The PDK used here is IHP SG13G2 with a modified .lib file: the timing, capacitance and power values were changed, while the .lef, .gds and wire RC files are unchanged. All results below are for the modified .lib, and differ from what the original PDK gives.

<file path="config.mk">
export PLATFORM = ihp-sg13g2
export DESIGN_NAME = xnor_popcnt_acc
export DESIGN_NICKNAME = d
export VERILOG_FILES = /design/src/rtl/xnor_popcnt_acc.sv
export SDC_FILE = /design/constraint.sdc
export NUM_CORES = 1
export LEC_CHECK = 0
export BUFFER_PORTS_ARGS = -buffer_cell sg13g2_buf_2
export CAP_MARGIN = 20
export CORE_MARGIN = 25
export CORE_UTILIZATION = 35
export DETAILED_ROUTE_END_ITERATION = 12
export LIB_FILES = /design/modified/sg13g2_stdcell_typ_1p20V_25C.lib
export PLACE_DENSITY = 0.62
export SLEW_MARGIN = 15
export SYNTH_ARGS = -nofsm -noshare
export SYNTH_HDL_FRONTEND = slang
export SYNTH_SLANG_ARGS = --single-unit
</file>
<file path="constraint.sdc">
create_clock -name clk_i -period 8.9 [get_ports clk_i]
set_input_delay 0.445 -clock clk_i [delete_from_list [all_inputs] [get_ports clk_i]]
set_output_delay 0.445 -clock clk_i [all_outputs]
set_load 0.1 [all_outputs]
</file>
<file path="src/rtl/xnor_popcnt_acc.sv">
// Streaming XNOR-popcount accumulator producing a signed bipolar dot product per vector.
// Define XNOR_ACC_SAT_EN to clamp res_o to ACC_WIDTH and flag clipping on sat_o.
module xnor_popcnt_acc #(
   parameter int DATA_WIDTH = 32,
   parameter int LEN_WIDTH  = 8,
   parameter int ACC_WIDTH  = 16
) (
   input  logic                  clk_i,
   input  logic                  rst_ni,
   input  logic [DATA_WIDTH-1:0] xnor_i,
   input  logic [LEN_WIDTH-1:0]  len_i,
   input  logic                  in_valid_i,
   output logic                  in_ready_o,
   output logic [ACC_WIDTH-1:0]  res_o,
   output logic                  out_valid_o,
   input  logic                  out_ready_i,
   output logic                  sat_o
);

   localparam int CNT_W = $clog2(DATA_WIDTH + 1);
   localparam int PW    = LEN_WIDTH + CNT_W;
   localparam int RW    = PW + 2;
   localparam int XW    = (RW > ACC_WIDTH) ? RW : ACC_WIDTH;

   typedef enum logic [1:0] {IDLE, ACCUM, DONE} state_t;

   state_t                 state_reg, state_next;
   logic [PW-1:0]          p_reg, p_next;
   logic [LEN_WIDTH-1:0]   cnt_reg, cnt_next;
   logic [LEN_WIDTH-1:0]   len_reg, len_next;
   logic [ACC_WIDTH-1:0]   res_reg, res_next;
   logic                   sat_reg, sat_next;

   logic [CNT_W-1:0]       pop;
   logic [PW-1:0]          p_sum;
   logic [LEN_WIDTH-1:0]   len_eff;
   logic [LEN_WIDTH-1:0]   cnt_cur;
   logic [RW-1:0]          two_p;
   logic [RW-1:0]          l_dw;
   logic signed [RW-1:0]   r_full;
   logic signed [XW-1:0]   r_ext;
   logic                   accept;

   always_comb begin
      pop = '0;
      for (int i = 0; i < DATA_WIDTH; i++) begin
         pop = pop + CNT_W'(xnor_i[i]);
      end
   end

   assign accept  = in_valid_i && (state_reg != DONE);
   // The first beat of a vector supplies the length; zero is treated as one word.
   assign len_eff = (state_reg == IDLE) ? ((len_i == '0) ? LEN_WIDTH'(1) : len_i) : len_reg;
   assign cnt_cur = (state_reg == IDLE) ? LEN_WIDTH'(1) : cnt_reg + LEN_WIDTH'(1);
   assign p_sum   = ((state_reg == IDLE) ? '0 : p_reg) + PW'(pop);
   assign two_p   = {1'b0, p_sum, 1'b0};
   assign l_dw    = RW'(len_eff) * RW'(DATA_WIDTH);
   assign r_full  = $signed(two_p - l_dw);
   assign r_ext   = XW'(r_full);

`ifdef XNOR_ACC_SAT_EN
   logic signed [XW:0] r_cmp, max_v, min_v;
   assign r_cmp = (XW + 1)'(r_full);
   assign max_v = $signed({{(XW - ACC_WIDTH + 2){1'b0}}, {(ACC_WIDTH - 1){1'b1}}});
   assign min_v = ~max_v;

   always_comb begin
      res_next = r_ext[ACC_WIDTH-1:0];
      sat_next = 1'b0;
      if (r_cmp > max_v) begin
         res_next = max_v[ACC_WIDTH-1:0];
         sat_next = 1'b1;
      end else if (r_cmp < min_v) begin
         res_next = min_v[ACC_WIDTH-1:0];
         sat_next = 1'b1;
      end
   end
`else
   always_comb begin
      res_next = r_ext[ACC_WIDTH-1:0];
      sat_next = 1'b0;
   end
`endif

   logic [ACC_WIDTH-1:0] res_hold;
   logic                 sat_hold;

   always_comb begin
      state_next = state_reg;
      p_next     = p_reg;
      cnt_next   = cnt_reg;
      len_next   = len_reg;
      res_hold   = res_reg;
      sat_hold   = sat_reg;
      case (state_reg)
         IDLE, ACCUM: begin
            if (accept) begin
               p_next   = p_sum;
               cnt_next = cnt_cur;
               len_next = len_eff;
               if (cnt_cur == len_eff) begin
                  state_next = DONE;
                  res_hold   = res_next;
                  sat_hold   = sat_next;
               end else begin
                  state_next = ACCUM;
               end
            end
         end
         DONE: begin
            if (out_ready_i) begin
               state_next = IDLE;
               sat_hold   = 1'b0;
            end
         end
         default: state_next = IDLE;
      endcase
   end

   always_ff @(posedge clk_i or negedge rst_ni) begin
      if (!rst_ni) begin
         state_reg <= IDLE;
         p_reg     <= '0;
         cnt_reg   <= '0;
         len_reg   <= '0;
         res_reg   <= '0;
         sat_reg   <= 1'b0;
      end else begin
         state_reg <= state_next;
         p_reg     <= p_next;
         cnt_reg   <= cnt_next;
         len_reg   <= len_next;
         res_reg   <= res_hold;
         sat_reg   <= sat_hold;
      end
   end

   assign in_ready_o  = (state_reg != DONE);
   assign out_valid_o = (state_reg == DONE);
   assign res_o       = res_reg;
   assign sat_o       = sat_reg;

endmodule

</file>
<file path="ihp-sg13g2_excerpts/config.mk">
# From ihp-sg13g2/config.mk (excerpt)
# The design's config.mk overrides what is set with ?=.
export DONT_USE_CELLS += \
sg13g2_lgcp_1 \
sg13g2_sighold \
sg13g2_slgcp_1 \
sg13g2_dfrbp_2
export IO_PLACER_V ?= Metal2
export IO_PLACER_H ?= Metal3
export MIN_ROUTING_LAYER    ?= Metal2
export MAX_ROUTING_LAYER    ?= Metal5
</file>
<file path="ihp-sg13g2_excerpts/tech.lef">
# From ihp-sg13g2/lef/sg13g2_tech.lef (excerpt)
LAYER Metal1
  TYPE ROUTING ;
  DIRECTION HORIZONTAL ;
  PITCH 0.42 ;
  WIDTH 0.16 ;
END Metal1
LAYER Metal2
  TYPE ROUTING ;
  DIRECTION VERTICAL ;
  PITCH 0.48 ;
  WIDTH 0.20 ;
END Metal2
LAYER Metal3
  TYPE ROUTING ;
  DIRECTION HORIZONTAL ;
  PITCH 0.42 ;
  WIDTH 0.20 ;
END Metal3
LAYER Metal4
  TYPE ROUTING ;
  DIRECTION VERTICAL ;
  PITCH 0.48 ;
  WIDTH 0.20 ;
END Metal4
LAYER Metal5
  TYPE ROUTING ;
  DIRECTION HORIZONTAL ;
  PITCH 0.42 ;
  WIDTH 0.20 ;
END Metal5
# From ihp-sg13g2/lef/sg13g2_stdcell.lef (excerpt)
SITE CoreSite
  CLASS CORE ;
  SIZE 0.48 BY 3.78 ;
END CoreSite
</file>
<file path="ihp-sg13g2_excerpts/setRC.tcl">
# From ihp-sg13g2/setRC.tcl (excerpt)
# Resistance in kohm and capacitance in pF, per um of wire. Final timing uses extracted values instead.
set_layer_rc -layer Metal2 -resistance 2.53519E-03 -capacitance 1.69121E-04
set_layer_rc -layer Metal3 -resistance 1.54329E-03 -capacitance 1.82832E-04
set_layer_rc -layer Metal4 -resistance 6.31424E-04 -capacitance 1.66454E-04
set_layer_rc -layer Metal5 -resistance 6.84051E-04 -capacitance 8.57431E-05
set_wire_rc -signal -resistance 2.07259E-03 -capacitance 1.73072E-04
set_wire_rc -clock -resistance 2.48603E-03 -capacitance 1.44812E-04
</file>
<file path="ihp-sg13g2_excerpts/modified/cells.lib">
/* Modified .lib (not the original IHP SG13G2 values) */
/* An excerpt, not the whole library; the values are the modified ones that the flow read. It holds,
   for a selection of cell families, the type with the most instances after synthesis of the first
   run. It also covers part of the worst setup path after synthesis of the first run. Some of that
   path's arcs have their delay table, with only the index points near the path's slews and loads.
   Further tables are examples, with their first few index points only. Everything else is left out.
   */
/* /design/modified/sg13g2_stdcell_typ_1p20V_25C.lib (modified) */
library (sg13g2_stdcell_typ_1p20V_25C) {
  delay_model : table_lookup;
  capacitive_load_unit (1,pf);
  leakage_power_unit : "1pW";
  time_unit : "1ns";
  voltage_unit : "1V";
  input_threshold_pct_fall : 50;
  input_threshold_pct_rise : 50;
  nom_voltage : 1.2;
  output_threshold_pct_fall : 50;
  output_threshold_pct_rise : 50;
  slew_lower_threshold_pct_fall : 20;
  slew_lower_threshold_pct_rise : 20;
  slew_upper_threshold_pct_fall : 80;
  slew_upper_threshold_pct_rise : 80;
  power_lut_template (POWER_7x7ds1) {
    variable_1 : input_transition_time;
    variable_2 : total_output_net_capacitance;
  }
  lu_table_template (TIMING_DELAY_7x7ds1) {
    variable_1 : input_net_transition;
    variable_2 : total_output_net_capacitance;
  }
  power_lut_template (passive_POWER_7x1ds1) {
    variable_1 : input_transition_time;
  }
  cell (sg13g2_a21oi_1) {
    area : 9.072;
    cell_leakage_power : 186.598;
    pin (Y) {
      direction : "output";
      function : "!((A1*A2)+B1)";
    }
    pin (A1) {
      direction : "input";
      capacitance : 0.00340573;
      rise_capacitance : 0.00337409;
      fall_capacitance : 0.00343737;
    }
    pin (A2) {
      direction : "input";
      capacitance : 0.00344592;
      rise_capacitance : 0.00349828;
      fall_capacitance : 0.00339357;
    }
    pin (B1) {
      direction : "input";
      capacitance : 0.00325247;
      rise_capacitance : 0.00333214;
      fall_capacitance : 0.0031728;
    }
  }
  cell (sg13g2_a21oi_2) {
    area : 14.5152;
    pin (Y) {
      direction : "output";
      function : "!((A1*A2)+B1)";
      timing () {
        related_pin : "A2";
        timing_sense : negative_unate;
        timing_type : combinational;
        cell_fall (TIMING_DELAY_7x7ds1) {
          index_1 ("0.0186, 0.0966, 0.174, 0.3294");
          index_2 ("0.001, 0.0468");
          values ( \
            "0.0354308, 0.119995", \
            "0.0597694, 0.152521", \
            "0.0753738, 0.180595", \
            "0.0968223, 0.226957" \
          );
        }
      }
    }
    pin (A1) {
      direction : "input";
      capacitance : 0.00656874;
      rise_capacitance : 0.00650666;
      fall_capacitance : 0.00663079;
    }
    pin (A2) {
      direction : "input";
      capacitance : 0.00687072;
      rise_capacitance : 0.00697364;
      fall_capacitance : 0.0067678;
    }
    pin (B1) {
      direction : "input";
      capacitance : 0.00637332;
      rise_capacitance : 0.00653326;
      fall_capacitance : 0.00621337;
    }
  }
  cell (sg13g2_and2_1) {
    area : 9.072;
    cell_leakage_power : 188.526;
    pin (X) {
      direction : "output";
      function : "(A*B)";
      timing () {
        related_pin : "A";
        timing_sense : positive_unate;
        timing_type : combinational;
        cell_rise (TIMING_DELAY_7x7ds1) {
          index_1 ("0.0186, 0.0966, 0.174");
          index_2 ("0.001, 0.0234, 0.039");
          values ( \
            "0.051712, 0.105364, 0.139452", \
            "0.07682, 0.131231, 0.16526", \
            "0.0932966, 0.148352, 0.182557" \
          );
        }
      }
    }
    pin (A) {
      direction : "input";
      capacitance : 0.00340703;
      rise_capacitance : 0.00340946;
      fall_capacitance : 0.00340459;
    }
    pin (B) {
      direction : "input";
      capacitance : 0.0033984;
      rise_capacitance : 0.00346993;
      fall_capacitance : 0.00332687;
    }
  }
  cell (sg13g2_buf_1) {
    area : 7.2576;
    cell_leakage_power : 146.722;
    pin (X) {
      direction : "output";
      function : "A";
    }
    pin (A) {
      direction : "input";
      capacitance : 0.00233129;
      rise_capacitance : 0.00236151;
      fall_capacitance : 0.00230107;
    }
  }
  cell (sg13g2_buf_4) {
    area : 14.5152;
    pin (X) {
      direction : "output";
      function : "A";
      timing () {
        related_pin : "A";
        timing_sense : positive_unate;
        timing_type : combinational;
        cell_rise (TIMING_DELAY_7x7ds1) {
          index_1 ("0.0186, 0.0966, 0.174");
          index_2 ("0.001, 0.0936");
          values ( \
            "0.0552729, 0.114248", \
            "0.0877984, 0.147696", \
            "0.110814, 0.172641" \
          );
        }
      }
    }
    pin (A) {
      direction : "input";
      capacitance : 0.00381321;
      rise_capacitance : 0.00397498;
      fall_capacitance : 0.00365146;
    }
  }
  cell (sg13g2_dfrbpq_1) {
    area : 48.9888;
    cell_leakage_power : 939.349;
    pin (Q) {
      direction : "output";
      function : "IQ";
      timing () {
        related_pin : "CLK";
        timing_sense : non_unate;
        timing_type : rising_edge;
        cell_rise (TIMING_DELAY_7x7ds1) {
          index_1 ("0.0186, 0.0966");
          index_2 ("0.001, 0.0234, 0.039");
          values ( \
            "0.117234, 0.166167, 0.198654", \
            "0.145412, 0.194776, 0.227351" \
          );
        }
      }
    }
    pin (CLK) {
      direction : "input";
      capacitance : 0.00301895;
      rise_capacitance : 0.00323659;
      fall_capacitance : 0.00276504;
      internal_power () {
        rise_power (passive_POWER_7x1ds1) {
          index_1 ("0.0186, 0.0966");
          values ( \
            "0.00629668, 0.00607648" \
          );
        }
      }
    }
    pin (D) {
      direction : "input";
      capacitance : 0.00154739;
      rise_capacitance : 0.00153639;
      fall_capacitance : 0.00155839;
    }
    pin (RESET_B) {
      direction : "input";
      capacitance : 0.00554446;
      rise_capacitance : 0.00555528;
      fall_capacitance : 0.00553543;
    }
    ff (IQ,IQN) {
      clear : "RESET_B'";
      clocked_on : "CLK";
      next_state : "D";
    }
  }
  cell (sg13g2_inv_1) {
    area : 5.4432;
    cell_leakage_power : 102.065;
    pin (Y) {
      direction : "output";
      function : "!(A)";
      timing () {
        related_pin : "A";
        timing_sense : negative_unate;
        timing_type : combinational;
        cell_rise (TIMING_DELAY_7x7ds1) {
          index_1 ("0.0186, 0.0966");
          index_2 ("0.001, 0.0234");
          values ( \
            "0.0129558, 0.053485", \
            "0.025095, 0.0802488" \
          );
        }
      }
    }
    pin (A) {
      direction : "input";
      capacitance : 0.00361299;
      rise_capacitance : 0.00367819;
      fall_capacitance : 0.00354779;
    }
  }
  cell (sg13g2_mux2_1) {
    area : 18.144;
    cell_leakage_power : 315.314;
    pin (X) {
      direction : "output";
      function : "(!S*A0)+(S*A1)";
      timing () {
        related_pin : "A0";
        timing_sense : positive_unate;
        timing_type : combinational;
        cell_rise (TIMING_DELAY_7x7ds1) {
          index_1 ("0.0186, 0.0966, 0.174");
          index_2 ("0.001, 0.0234");
          values ( \
            "0.0590995, 0.111927", \
            "0.0856657, 0.138743", \
            "0.103744, 0.157489" \
          );
        }
      }
    }
    pin (A0) {
      direction : "input";
      capacitance : 0.00291958;
      rise_capacitance : 0.00296416;
      fall_capacitance : 0.00287498;
    }
    pin (A1) {
      direction : "input";
      capacitance : 0.00302884;
      rise_capacitance : 0.00307325;
      fall_capacitance : 0.00298444;
    }
    pin (S) {
      direction : "input";
      capacitance : 0.00530283;
      rise_capacitance : 0.00535142;
      fall_capacitance : 0.00525423;
    }
  }
  cell (sg13g2_nand2_1) {
    area : 7.2576;
    cell_leakage_power : 86.9328;
    pin (Y) {
      direction : "output";
      function : "!(A*B)";
    }
    pin (A) {
      direction : "input";
      capacitance : 0.00334768;
      rise_capacitance : 0.00339606;
      fall_capacitance : 0.0032993;
    }
    pin (B) {
      direction : "input";
      capacitance : 0.00345462;
      rise_capacitance : 0.00359139;
      fall_capacitance : 0.00331783;
    }
  }
  cell (sg13g2_nand3_1) {
    area : 9.072;
    pin (Y) {
      direction : "output";
      function : "!(A*B*C)";
      timing () {
        related_pin : "C";
        timing_sense : negative_unate;
        timing_type : combinational;
        cell_rise (TIMING_DELAY_7x7ds1) {
          index_1 ("0.0186, 0.0966");
          index_2 ("0.001, 0.0234, 0.039");
          values ( \
            "0.0169488, 0.0517828, 0.0752981", \
            "0.0333469, 0.0753797, 0.0993843" \
          );
        }
      }
    }
    pin (A) {
      direction : "input";
      capacitance : 0.00334053;
      rise_capacitance : 0.00338226;
      fall_capacitance : 0.00329881;
    }
    pin (B) {
      direction : "input";
      capacitance : 0.00349101;
      rise_capacitance : 0.0036133;
      fall_capacitance : 0.00336872;
    }
    pin (C) {
      direction : "input";
      capacitance : 0.00345584;
      rise_capacitance : 0.00359629;
      fall_capacitance : 0.00331538;
    }
  }
  cell (sg13g2_nor2_1) {
    area : 7.2576;
    cell_leakage_power : 82.0943;
    pin (Y) {
      direction : "output";
      function : "!(A+B)";
    }
    pin (A) {
      direction : "input";
      capacitance : 0.00395288;
      rise_capacitance : 0.00391583;
      fall_capacitance : 0.00398993;
    }
    pin (B) {
      direction : "input";
      capacitance : 0.00379478;
      rise_capacitance : 0.0038906;
      fall_capacitance : 0.00369894;
    }
  }
  cell (sg13g2_nor4_1) {
    area : 10.8864;
    pin (Y) {
      direction : "output";
      function : "!(A+B+C+D)";
      timing () {
        related_pin : "B";
        timing_sense : negative_unate;
        timing_type : combinational;
        cell_fall (TIMING_DELAY_7x7ds1) {
          index_1 ("0.0186, 0.0966, 0.174");
          index_2 ("0.001, 0.0234, 0.039");
          values ( \
            "0.0160125, 0.0441614, 0.0628124", \
            "0.0333172, 0.0693086, 0.0889971", \
            "0.043671, 0.0888937, 0.111546" \
          );
        }
      }
    }
    pin (A) {
      direction : "input";
      capacitance : 0.00388277;
      rise_capacitance : 0.00383812;
      fall_capacitance : 0.00392742;
    }
    pin (B) {
      direction : "input";
      capacitance : 0.0039039;
      rise_capacitance : 0.00389203;
      fall_capacitance : 0.00391576;
    }
    pin (C) {
      direction : "input";
      capacitance : 0.00386403;
      rise_capacitance : 0.00388202;
      fall_capacitance : 0.00384602;
    }
    pin (D) {
      direction : "input";
      capacitance : 0.00368237;
      rise_capacitance : 0.0038018;
      fall_capacitance : 0.00356295;
    }
  }
  cell (sg13g2_o21ai_1) {
    area : 9.072;
    cell_leakage_power : 163.366;
    pin (Y) {
      direction : "output";
      function : "!((A1+A2)*B1)";
      timing () {
        related_pin : "A1";
        timing_sense : negative_unate;
        timing_type : combinational;
        cell_rise (TIMING_DELAY_7x7ds1) {
          index_1 ("0.0966, 0.174");
          index_2 ("0.001, 0.0234");
          values ( \
            "0.0524416, 0.140818", \
            "0.0626362, 0.156071" \
          );
        }
      }
      internal_power () {
        related_pin : "B1";
        rise_power (POWER_7x7ds1) {
          index_1 ("0.0186, 0.0966");
          index_2 ("0.001, 0.0234, 0.039");
          values ( \
            "0.0014327, 0.00186716, 0.00186071", \
            "0.00130295, 0.00166749, 0.00170045" \
          );
        }
      }
    }
    pin (A1) {
      direction : "input";
      capacitance : 0.00360756;
      rise_capacitance : 0.00370667;
      fall_capacitance : 0.00350844;
    }
    pin (A2) {
      direction : "input";
      capacitance : 0.00357444;
      rise_capacitance : 0.00377447;
      fall_capacitance : 0.00337442;
    }
    pin (B1) {
      direction : "input";
      capacitance : 0.0034343;
      rise_capacitance : 0.00353059;
      fall_capacitance : 0.00333801;
    }
  }
  cell (sg13g2_or2_1) {
    area : 9.072;
    cell_leakage_power : 227.492;
    pin (X) {
      direction : "output";
      function : "(A+B)";
    }
    pin (A) {
      direction : "input";
      capacitance : 0.0025675;
      rise_capacitance : 0.00255767;
      fall_capacitance : 0.00257732;
    }
    pin (B) {
      direction : "input";
      capacitance : 0.002389;
      rise_capacitance : 0.00244292;
      fall_capacitance : 0.00233508;
    }
  }
  cell (sg13g2_or4_1) {
    area : 14.5152;
    pin (X) {
      direction : "output";
      function : "(A+B+C+D)";
      timing () {
        related_pin : "A";
        timing_sense : positive_unate;
        timing_type : combinational;
        cell_fall (TIMING_DELAY_7x7ds1) {
          index_1 ("0.0186, 0.0966");
          index_2 ("0.001, 0.0234");
          values ( \
            "0.147197, 0.215901", \
            "0.167883, 0.23657" \
          );
        }
      }
    }
    pin (A) {
      direction : "input";
      capacitance : 0.00269136;
      rise_capacitance : 0.00270506;
      fall_capacitance : 0.00267767;
    }
    pin (B) {
      direction : "input";
      capacitance : 0.00259704;
      rise_capacitance : 0.00263354;
      fall_capacitance : 0.00256054;
    }
    pin (C) {
      direction : "input";
      capacitance : 0.00256297;
      rise_capacitance : 0.00261598;
      fall_capacitance : 0.00250996;
    }
    pin (D) {
      direction : "input";
      capacitance : 0.00247758;
      rise_capacitance : 0.00258603;
      fall_capacitance : 0.00236913;
    }
  }
  cell (sg13g2_tielo) {
    area : 7.2576;
    cell_leakage_power : 64.2113;
    pin (L_LO) {
      direction : "output";
      function : "0";
    }
  }
  cell (sg13g2_xnor2_1) {
    area : 14.5152;
    cell_leakage_power : 274.621;
    pin (Y) {
      direction : "output";
      function : "!(A^B)";
      timing () {
        related_pin : "B";
        timing_sense : non_unate;
        timing_type : combinational;
        cell_rise (TIMING_DELAY_7x7ds1) {
          index_1 ("0.0186, 0.0966, 0.174, 0.3294");
          index_2 ("0.001, 0.0234, 0.039");
          values ( \
            "0.0414832, 0.158585, 0.237805", \
            "0.0663864, 0.190276, 0.269752", \
            "0.0820046, 0.220437, 0.300766", \
            "0.103143, 0.273238, 0.360981" \
          );
        }
      }
      internal_power () {
        related_pin : "B";
        rise_power (POWER_7x7ds1) {
          index_1 ("0.0186, 0.0966");
          index_2 ("0.001, 0.0234");
          values ( \
            "0.00540917, 0.00538669", \
            "0.00517988, 0.00528708" \
          );
        }
      }
    }
    pin (A) {
      direction : "input";
      capacitance : 0.00612775;
      rise_capacitance : 0.00616393;
      fall_capacitance : 0.00609157;
    }
    pin (B) {
      direction : "input";
      capacitance : 0.00554626;
      rise_capacitance : 0.00556947;
      fall_capacitance : 0.00552304;
    }
  }
}
</file>
The following results are with the modified .lib, not the original.
======== Yosys cells after proc, flatten, opt, wreduce, memory -nomap -nowiden ========
Index checks and enable logic that the tools add are counted.
word-level totals
  register bits after elaboration ......... 49
  logic and storage cells ................. 68
cells by class
  muxes and demuxes ....................... 12
  eq/ne operators ......................... 7
  reduce and logical (&&, ||, !) cells .... 9
  add/subtract/negate cells ............... 34
operator list
  cell                   count
  $add A6 B1 Y6          26
  $mux W8                3
  $sub A15 B13 Y16       1
  $add A14 B6 Y14        1
  $mux W14               1
  $add A8 B1 Y8 const B  1
  $eq A8 B8 Y1           1
  $logic_not A8 Y1       1
  $add A5 B1 Y6          1
  $mux W2                3
  $ne A2 B2 Y1 const B   3
  $add A4 B1 Y5          1
  $add A3 B1 Y4          1
  $pmux W2 S2            1
  $reduce_and A2 Y1      2
  $reduce_and A4 Y1      1
  $add A2 B1 Y3          1
  $mux W1                3
  $reduce_and A3 Y1      1
  $add A1 B1 Y2          1
  $eq A2 B1 Y1 const B   1
  $eq A2 B2 Y1 const B   1
  $logic_not A2 Y1       1
  $ne A2 B1 Y1 const B   1
  other kinds (4)        4

======== Logic depth before layout (Yosys ltp) ========
Gate-level depths: netlist of the first run.
  depth in word-level cells ............... 33
  gate-level depth with buffers ........... 25

======== Worst setup path after synthesis of the first run ========
No wires, ideal clock.
  kind .................................... input port to flip-flop
  start ................................... input port xnor_i[25]
  end ..................................... register res_reg[14], in the netlist res_o[14]
  stages on the path ...................... 20
  buffers on the path ..................... 1
  setup slack ............................. 5.765 ns
  data arrival time ....................... 3.048 ns
  path through ............................ xnor2_1 -> xnor2_1 -> xnor2_1 -> xor2_1 -> xnor2_1 -> nand2_1 -> a221oi_1 -> xor2_1 -> a21oi_2 -> a221oi_1 -> a221oi_1 -> o21ai_1 -> buf_4 -> nand3_1 -> xnor2_1 -> nand4_1 -> a22oi_1 -> nor4_1 -> or4_1 -> nand3_1
between the ends
  longest elaborated chain between the ends .. 9
ends and longest elaborated chain
  item                        line  RTL
  start: declaration          10    input logic [DATA_WIDTH-1:0] xnor_i,
  $add A6 B1 Y6 (7 in a row)  47    pop = pop + CNT_W'(xnor_i[i]);
  $add A14 B6 Y14             55    assign p_sum = ((state_reg == IDLE) ? '0 : p_reg) + PW'(pop);
  $sub A15 B13 Y16            58    assign r_full = $signed(two_p - l_dw);
  end signal: assignment      133   res_reg <= res_hold;
  end: declaration            31    logic [ACC_WIDTH-1:0] res_reg, res_next;
Every way passes these cells.
A chain may end at the register's enable or synchronous reset.

======== Worst setup path in the final report of the first run ========
Ends and elaborated chain as after synthesis.

======== The excerpt's cells in the synthesized netlist of the first run ========
cells by type
  library cell                   count  area (um^2)
  nand2_1                        89     645.9
  o21ai_1                        86     780.2
  xnor2_1                        80     1161.2
  nor2_1                         64     464.5
  dfrbpq_1                       47     2302.5
  a21oi_1                        35     317.5
  buf_1                          31     225.0
  and2_1                         24     217.7
  inv_1                          24     130.6
  nand3_1                        19     172.4
  mux2_1                         18     326.6
  or2_1                          14     127.0
  buf_4                          9      130.6
  nor4_1                         5      54.4
  a21oi_2                        3      43.5
  or4_1                          3      43.5
  tielo                          1      7.3
  types not in the excerpt (16)  138    1598.0
  total                          690    8748.5

======== Cell delays on the worst setup path before layout of the first run ========
No wires, ideal clock.
start of the path
  kind .................................... input port to flip-flop
  arrival at the input port ............... 0.4450 ns
arc by arc
  library cell  pins   transitions  slew at the input (ns)  load (pF)  arc delay (ns)  output arrival (ns)
  xnor2_1       A->Y   fall->rise   0.0000                  0.0219     0.1498          0.5948
  xnor2_1       B->Y   rise->rise   0.1827                  0.0098     0.1380          0.7328
  xnor2_1       A->Y   rise->rise   0.1166                  0.0324     0.2444          0.9772
  xor2_1        A->X   rise->rise   0.2582                  0.0334     0.3022          1.2794
  xnor2_1       B->Y   rise->rise   0.2751                  0.0146     0.1923          1.4717
  nand2_1       A->Y   rise->fall   0.1632                  0.0033     0.0420          1.5138
  a221oi_1      B2->Y  fall->rise   0.0314                  0.0113     0.1771          1.6909
  xor2_1        B->X   rise->rise   0.1811                  0.0146     0.1833          1.8742
  a21oi_2       A2->Y  rise->fall   0.1374                  0.0133     0.0946          1.9687
  a221oi_1      A2->Y  fall->rise   0.0606                  0.0034     0.1364          2.1052
  a221oi_1      A2->Y  rise->fall   0.1005                  0.0123     0.1238          2.2290
  o21ai_1       A1->Y  fall->rise   0.1054                  0.0040     0.0654          2.2944
  buf_4         A->X   rise->rise   0.0453                  0.0281     0.0838          2.3781
  nand3_1       C->Y   rise->fall   0.0357                  0.0055     0.0488          2.4269
  xnor2_1       B->Y   fall->rise   0.0456                  0.0325     0.2160          2.6429
  nand4_1       D->Y   rise->fall   0.2582                  0.0033     0.0866          2.7296
  a22oi_1       B1->Y  fall->rise   0.0483                  0.0077     0.0948          2.8244
  nor4_1        B->Y   rise->fall   0.0933                  0.0088     0.0449          2.8693
  or4_1         A->X   fall->fall   0.0306                  0.0033     0.1575          3.0268
  nand3_1       C->Y   fall->rise   0.0340                  0.0015     0.0211          3.0479
at the end point
  data arrival time ....................... 3.0479 ns
  required time ........................... 8.8133 ns
  setup slack ............................. 5.7654 ns

The following results are with the modified .lib, not the original.
==> reports/results.ini, run 1 <==
[status]
status=completed

[clock_network]
cts_buffers=9
post-cts-setup-buffers=0
h-tree-depth=3
cts_tree=done
cts_sinks=47
cts_root_buffer=buf_8
cts_hold_buf=0
cts.clk_slew.worst_paths_ps=20
clockBufferDepth=2
cts_resized=0
clkLatencyLatePin_ps=130

[grt]
grt_pass1_wl_um=26660
grt_pass1_vias=4691
antenna_found_initial=0
grt_max_degree=9
grt_overflow_total=0
grt_usage_pct=5.138

[floorplanning]
die_h_um=208.1
initial_core_util_pct=35.86
num_rows=41
num_tap_cells=0
dieArea_um2=43310
fp.dieW_um=208.1
ios=63
coreArea_um2=24400

[routing]
drc_errors=0
wl_metal3_um=7721
top_layer_used=Metal5
detail_route.first_pass.iterations=4
wl_metal4_um=186
wl_per_cell_um=21.90
drtIter0Drc=220
drt-metal2-wl_um=8530
finalWirelength_um=16450
ant_nets=0
num_vias=4577
vias_per_cell=6.095

[worst_setup_path]
max_stage_delay_ps=360
crit_family=XOR/XNOR gates
crit_type=in2reg
path_max_fanout=8
crit_path_cell_trace=buf_2, xnor2_1, xnor2_1, xnor2_1, xor2_1, xnor2_1, nand2_1, a221oi_1, xor2_1, a21oi_2, a221oi_1, a221oi_1, o21ai_1, nand3_1, mux2_1, buf_1, nand4_1, a22oi_1, nor4_1, or4_1, nand3_1
startpoint=xnor_i[25]
crit_top_cell=xnor2_1
crit_arrival_ps=3510
setup.worst_path.start_class=input pin
timing.rr.start=state_reg[1]$_DFFE_PN0P_
slowest_stage=xor2_1
critPathCaptureType=flop
cp.buffers_inverters=2
worstPathRequired_ps=8950

[placed_design]
io_buffers=60
place_hpwl_um=13630
dpl_cell_area_um2=9157
gp_congestion=0.5230
dp_cells=741

[finish]
multi_input_area_um2=5926
final_layout_size_suffix_gt1_share_pct=10.12
finish.instance_area_um2=9375
syn_to_final_growth_pct=7.155
final_common_cell=nand2_1
mostFrequentLayoutCells=89 x nand2_1, 86 x o21ai_1, 80 x xnor2_1
final.fill_count=1630
largest_reg_flops=15
nNetsFinal=796
regArea_um2=2302
n_antenna_cell=0
final_cells=751

[synth]
ys_seq_area_share_pct=26.32
synth.yosys.warnings=1
syn_area_um2=8749
avgSynthCellArea_um2=12.68
synth-seq-cells=47
ys_types=33
synthCells=690

[timing]
rsz0062_at_grt=no
skew_ps=5.471
finalSetupViolCount=0
fin_setup_tns_ps=0
finalHoldViolCount=0
fmax_ghz=0.2889
relSlewSlack_pct=86.32
worst_pin_slew_ps=343.1
timing.final.crit_period_ps=3462
fin_crit_sh_pct=38.90
drv_fanout=0
slew_viol_final=0

[flow_run]
maxCapViolations=0

[min_path]
min_path_type=reg2reg
hp-start=res_o[5]$_DFFE_PN0P_

==> layer usage <==
| metal | vias up | GRT usage (%) |
|---|---|---|
| Metal2 | 2031 | 11.84 |
| Metal3 | 49 | 8.993 |
| Metal1 | 2495 | - |
| Metal4 | 2 | 0 |
| Metal5 | - | 0 |
==> worst paths after layout <==
path                                          end  slack, ps  depth (start not counted)
setup / recovery            res_o[14]$_DFFE_PN0P_       5440                         21
hold / removal               res_o[5]$_DFFE_PN0P_        190                          2
setup reg to reg            res_o[14]$_DFFE_PN0P_       5810                         20
hold reg to reg              res_o[5]$_DFFE_PN0P_        190                          2
max in group asynchronous  len_reg[0]$_DFFE_PN0P_       8010                          3
min in group asynchronous   p_reg[12]$_DFFE_PN0P_        460                          1
==> cells by family (layout without fill, tap and decap cells) <==
group                  count (synthesis)  count (layout)  synth area share [%]
flip-flops                            47              47                 26.32
AND/OR/NAND/NOR                      294             294                 28.60
buffers and inverters                 67             127                 5.869
XOR/XNOR                             100             100                 16.59
AO/OA/AOI/OAI                        161             161                 18.35
other                                  1               2               0.08296
multiplexers                          20              20                 4.189
==> worst reg2reg max path, delay by kind of cell, from the launching register on <==
kind	cells	stage delay, ps
muxes	1	130
AOI/OAI and AO/OA	7	1000
xor gates and xnor gates	4	860
DFF	1	180
buffers and inverters	1	130
and+or+nand+nor	7	690
==> layout make-up <==
type                            count  share of cell area, %
Clock buffer                        9                  2.264
Clock inverter                      1                0.05806
Inverter                           24                  1.393
Multi-Input combinational cell    575                  63.21
Sequential cell                    47                  24.56
Tie cell                            2                 0.1548
Timing Repair Buffer               93                  8.361
==> cell usage after synthesis (all sizes together) <==
master	instances	area, um2
or3	3	38.10
nor3	32	290.3
o21ai	86	780.2
a22oi	13	141.0
nor4	6	76.20
nand3b	5	63.50
a21o	15	192.3
nand3	19	172.4
or2	14	127.0
and4	1	14.52
or4	3	43.55
nand4	10	108.9
xnor2	80	1161
nor2b	6	54.43
mux2	20	366.5
and3	6	76.20
nand2	89	645.9
dfrbpq	47	2302
xor2	20	290.3
buf	43	382.8
a21oi	38	361.1
a221oi	9	130.6
inv	24	130.6
and2	24	217.7
tielo	1	7.258
nor2	64	464.5
nand2b	12	108.9
==> metrics by stage <==
step,hold WS [ps],util [%],setup slack [ps]
after floorplan,180.7,-,5765
after global placement,185.2,37.53,5378
after detailed placement,186.8,37.53,5312
after CTS,192.1,38.42,5460
after global routing,197.6,38.42,5189
final,189.6,38.42,5438
Power of run 1 is not shown: default switching activity piles up to over one toggle a cycle in this logic, so the estimate is an artifact.
==> inputs of run 2 (changes only) <==
Settings changed: PLACE_DENSITY 0.62 to 0.64.
Clock period 8.9 ns to 2.8 ns, I/O delays scaled along.
The following results are with the modified .lib, not the original.
==> run 2 against run 1 <==
Against the previous run: design area increased by 7.5%; sequential cell count stayed put; cell count grew 10%; sequential share of layout area shrank 1.7 points; clock skew about the same; non-clock buffer count grew 75; wire length increased by 4.6%; die area unchanged; worst setup slack got worse by 5300 ps; utilization is 2.9 points higher; critical path depth up 5; via count up 4.3%; critical endpoint is now res_o[15]$_DFFE_PN0P_.
==> reports/results.ini, run 2 (same netlist as run 1, synthesis figures left out) <==
[clock_network]
cts_root_buffer=buf_8  ; unchanged
h-tree-depth=3  ; unchanged
clkLatencyLatePin_ps=130  ; about the same
cts_hold_buf=0  ; unchanged
cts_tree=done  ; unchanged
cts_sinks=47  ; unchanged
cts.clk_slew.worst_paths_ps=20  ; about the same
cts_buffers=9  ; unchanged
clockBufferDepth=2  ; unchanged

[routing]
detail_route.first_pass.iterations=4  ; unchanged
wl_per_cell_um=20.82  ; was 21.90 um
drtIter0Drc=212  ; was 220
num_vias=4775  ; was 4577
finalWirelength_um=17200  ; was 16450 um
drc_errors=0  ; unchanged
vias_per_cell=5.781  ; was 6.095
ant_nets=0  ; unchanged

[floorplanning]
num_tap_cells=0  ; unchanged
coreArea_um2=24400  ; unchanged
fp.dieW_um=208.1  ; unchanged
die_h_um=208.1  ; unchanged
num_rows=41  ; unchanged
dieArea_um2=43310  ; unchanged
ios=63  ; unchanged
initial_core_util_pct=35.86  ; unchanged

[worst_setup_path]
crit_family=compound AO/OA/AOI/OAI gates  ; was XOR/XNOR gates
timing.rr.start=state_reg[0]$_DFFE_PN0P_  ; was state_reg[1]$_DFFE_PN0P_
slowest_stage=xor2_1  ; unchanged
crit_type=in2reg  ; unchanged
r2r_cells=24  ; was 20
worstPathRequired_ps=2840  ; was 8950 ps
crit_arrival_ps=2700  ; was 3510 ps
timing.rr.end=res_o[15]$_DFFE_PN0P_  ; was res_o[14]$_DFFE_PN0P_
setup.worst_path.start_class=input pin  ; unchanged
path_max_fanout=7  ; was 8
crit_top_cell=xnor2_1  ; unchanged
rrSetupSlack_ps=180  ; was 5810 ps
cp.buffers_inverters=6  ; was 2
max_stage_delay_ps=210  ; was 360 ps
critPathCaptureType=flop  ; unchanged

[finish]
largest_reg_flops=15  ; unchanged
mostFrequentLayoutCells=94 x buf_1, 89 x nand2_1, 86 x o21ai_1  ; was 89 x nand2_1, 86 x o21ai_1, 80 x xnor2_1
final_common_cell=buf_1  ; was nand2_1
syn_to_final_growth_pct=15.16  ; was 7.155%
n_antenna_cell=0  ; unchanged
nNetsFinal=871  ; was 796
final_layout_size_suffix_gt1_share_pct=11.62  ; was 10.12%

[timing]
relSlewSlack_pct=88.90  ; was 86.32%
worst_pin_slew_ps=278.2  ; was 343.1 ps
timing.final.crit_period_ps=2662
fmax_ghz=0.3757
fin_crit_sh_pct=95.06
skew_ps=5.772  ; was 5.471 ps
fin_setup_tns_ps=0  ; unchanged
slew_viol_final=0  ; unchanged
finalSetupViolCount=0  ; unchanged
finalHoldViolCount=0  ; unchanged
drv_fanout=0  ; unchanged

[min_path]
holdPathEnd=state_reg[1]$_DFFE_PN0P_  ; was res_o[5]$_DFFE_PN0P_
holdPathStages=2  ; unchanged
hp-start=out_ready_i  ; was res_o[5]$_DFFE_PN0P_
min_path_type=in2reg  ; was reg2reg

[placed_design]
place_hpwl_um=14290  ; was 13630 um
gp_congestion=0.5050  ; was 0.5230
io_buffers=60  ; unchanged

[grt]
grt_usage_pct=5.308  ; was 5.138%
antenna_found_initial=0  ; unchanged
grt_pass1_vias=4817  ; was 4691
grt_overflow_total=0  ; unchanged
grt_pass1_wl_um=27680  ; was 26660 um
grt_max_degree=9  ; unchanged

[status]
status=completed  ; unchanged

[flow_run]
maxCapViolations=0  ; unchanged

-- run 2: cell types whose count changed in the layout (fill, tap and decap cells not counted), moves of 2 or more --
cell / change
mux2_1: -2
buf_2: +7
and2_2: +2
buf_1: +61
and2_1: -2
buf_4: +2
buf_8: +4
mux2_2: +2
-- run 2: worst max path at each step --
| stage | cells after the start | endpoint | slack [ps] | start |
|---|---|---|---|---|
| final | 26 | res_o[15]$_DFFE_PN0P_ | 140 | xnor_i[1] |
| after global routing | 28 | res_o[12]$_DFFE_PN0P_ | -60 | xnor_i[3] |
| after CTS | 24 | res_o[15]$_DFFE_PN0P_ | 100 | xnor_i[1] |
| after detailed placement | 24 | res_o[15]$_DFFE_PN0P_ | -40 | xnor_i[1] |
| after global placement | 23 | res_o[12]$_DFFE_PN0P_ | 20 | xnor_i[27] |
| after floorplan | 20 | res_o[14]$_DFFE_PN0P_ | 7 | xnor_i[27] |
-- run 2: area by class of cell --
type	count	area (um2)
inverter	24	130.6
tie	2	14.52
multi-input combinational	575	5951
clock buffer	9	212.3
sequential	47	2302
fill	1621	14320
timing repair buffer	168	1459
clock inverter	1	5.443
-- run 2: per-stage QoR --
stage | setup WS (ps) | instances | area, um2 | hold slack, ps | utilization [%]
2_1_floorplan | 6.629 | 691 | 8756 | 180.7 | -
3_3_place_gp | 16.96 | 797 | 9596 | 185.0 | 39.33
3_5_place_dp | -39.24 | 797 | 9596 | 186.0 | 39.33
4_1_cts | 102.5 | 807 | 9814 | 101.2 | 40.22
5_1_grt | -57.64 | 826 | 10080 | 98.11 | 41.29
6_report | 138.3 | 826 | 10080 | 107.8 | 41.29
-- run 2: routing by layer --
layer / routed length (um) / track usage, % / vias to the layer above
Metal2: 9362 / 12.72 / 2072
Metal4: 196 / 0 / 0
Metal1: - / - / 2655
Metal5: 0 / 0 / -
Metal3: 7639 / 8.904 / 48
-- run 2: repair_timing --
| item | CTS | global route |
|---|---|---|
| gates resized for setup | 0 | 15 |
| endpoints found under the setup margin | 0 | 7 |
| setup buffers | 0 | 19 |
Power of run 2 is left out for the same reason.
==> inputs of run 3 (changes only) <==
Settings changed: CAP_MARGIN 20 to default, PLACE_DENSITY 0.64 to default.
The following results are with the modified .lib, not the original.
==> run 3 against run 2 <==
Against the previous run: non-clock buffer count decreased by 23; first-iteration DRC count up 14%; via count decreased by 0.84%; wire length fell by 1.4%; worst setup slack better by 36 ps; register-to-register slack better by 30 ps; largest cell class unchanged.
==> reports/results.ini, run 3 (same netlist as run 1, synthesis figures left out) <==
[status]
status=completed  ; unchanged

[clock_network]
cts_sinks=47  ; unchanged
cts_hold_buf=0  ; unchanged
cts_buffers=9  ; unchanged
clkLatencyLatePin_ps=130  ; about the same
h-tree-depth=3  ; unchanged
cts_root_buffer=buf_8  ; unchanged
clockBufferDepth=2  ; unchanged
cts_tree=done  ; unchanged
cts.clk_slew.worst_paths_ps=20  ; about the same

[placed_design]
place_hpwl_um=14110  ; was 14290 um
io_buffers=60  ; unchanged
dp_slack_ps=-80.16  ; was -39.24 ps
gp_congestion=0.4891  ; was 0.5050

[floorplanning]
coreArea_um2=24400  ; unchanged
initial_core_util_pct=35.86  ; unchanged
die_h_um=208.1  ; unchanged
dieArea_um2=43310  ; unchanged
ios=63  ; unchanged
fp.dieW_um=208.1  ; unchanged
num_rows=41  ; unchanged
num_tap_cells=0  ; unchanged

[timing]
finalSetupViolCount=0  ; unchanged
finalHoldViolCount=0  ; unchanged
slew_viol_final=0  ; unchanged
worst_pin_slew_ps=275.4  ; was 278.2 ps
fin_crit_sh_pct=93.77  ; was 95.06%
relSlewSlack_pct=89.02  ; was 88.90%
drv_fanout=0  ; unchanged
fmax_ghz=0.3809  ; was 0.3757 GHz
finalWorstSetupSlack_ps=174.5  ; was 138.3 ps
skew_ps=3.272  ; was 5.772 ps
timing.final.crit_period_ps=2625  ; was 2662 ps
rsz0062_at_grt=yes

[routing]
drtIter0Drc=242  ; was 212
detail_route.first_pass.iterations=4  ; unchanged
ant_nets=0  ; unchanged
finalWirelength_um=16960  ; was 17200 um
wl_per_cell_um=21.12  ; was 20.82 um
drc_errors=0  ; unchanged
vias_per_cell=5.897  ; was 5.781
num_vias=4735  ; was 4775

[worst_setup_path]
slowest_stage=xnor2_1  ; was xor2_1
path_max_fanout=6  ; was 7
crit_arrival_ps=2680  ; was 2700 ps
cp.buffers_inverters=6  ; unchanged
critPathCaptureType=flop  ; unchanged
crit_top_cell=xnor2_1  ; unchanged
setup.worst_path.start_class=input pin  ; unchanged
crit_family=compound AO/OA/AOI/OAI gates  ; unchanged
crit_type=in2reg  ; unchanged
max_stage_delay_ps=200  ; was 210 ps
worstPathRequired_ps=2850  ; was 2840 ps

[finish]
nNetsFinal=848  ; was 871
final_common_cell=nand2_1  ; was buf_1
mostFrequentLayoutCells=88 x nand2_1, 86 x o21ai_1, 80 x xnor2_1  ; was 94 x buf_1, 89 x nand2_1, 86 x o21ai_1
final_layout_size_suffix_gt1_share_pct=11.58  ; was 11.62%
largest_reg_flops=15  ; unchanged
syn_to_final_growth_pct=12.69  ; was 15.16%
n_antenna_cell=0  ; unchanged

[grt]
antenna_found_initial=0  ; unchanged
grt_pass1_vias=4693  ; was 4817
grt_usage_pct=5.269  ; was 5.308%
grt_pass1_wl_um=27350  ; was 27680 um
grt_overflow_total=0  ; unchanged
grt_max_degree=9  ; unchanged

[min_path]
min_path_type=in2reg  ; unchanged

[flow_run]
maxCapViolations=0  ; unchanged

## run 3: cell count changes in the layout (fill, tap and decap cells not counted), moves of 2 or more
cell,previous run,this run
and2_1,22,24
and2_2,2,0
buf_1,94,74
buf_8,13,10
## run 3: worst paths after layout
| check | end | slack [ps] | from | cells past startpoint |
|---|---|---|---|---|
| setup / recovery | res_o[14]$_DFFE_PN0P_ | 170 | xnor_i[27] | 26 |
| hold / removal | state_reg[1]$_DFFE_PN0P_ | 110 | out_ready_i | 2 |
| setup reg to reg | res_o[14]$_DFFE_PN0P_ | 210 | state_reg[1]$_DFFE_PN0P_ | 25 |
| hold reg to reg | res_o[1]$_DFFE_PN0P_ | 190 | res_o[1]$_DFFE_PN0P_ | 2 |
| max in group asynchronous | p_reg[0]$_DFFE_PN0P_ | 2180 | rst_ni | 3 |
| min in group asynchronous | res_o[15]$_DFFE_PN0P_ | 190 | rst_ni | 1 |
## run 3: through the flow
stage	std cells	setup TNS (ps)	hold WS (ps)	cell area, um2	utilization, %
after CTS	790	0	103.6	9671	39.63
final	803	0	107.6	9859	40.41
after global routing	803	-232.3	103.0	9859	40.41
after global placement	780	-9.285	184.9	9453	38.74
after floorplan	691	0	180.7	8756	-
after detailed placement	780	-220.2	187.3	9453	38.74
## run 3: final cells by class
cell class	instances	area, um2
fill	1612	14540
tie	2	14.52
multi-input combinational	575	5957
clock buffer	9	212.3
sequential	47	2302
timing repair buffer	145	1237
inverter	24	130.6
clock inverter	1	5.443
## run 3: what timing repair did
action,4_1_cts,5_1_grt
endpoints found under the setup margin,0,8
resized for setup,0,14
endpoints found under the hold margin,0,0
setup buffers,0,13
## run 3: per-layer routing
| layer | wire (um) | track usage, % |
|---|---|---|
| Metal3 | 7598 | 8.671 |
| Metal4 | 138 | 0 |
| Metal5 | 0 | 0 |
| Metal2 | 9219 | 12.84 |
## run 3: worst register-to-register path: cells and delay by family (launching register included)
kind	cells	stage delay, ps
and+or+nand+nor	6	520
DFF	1	180
buffers and inverters	6	520
AOI/OAI and AO/OA	8	760
xor gates and xnor gates	5	510
Power of run 3 is left out for the same reason.
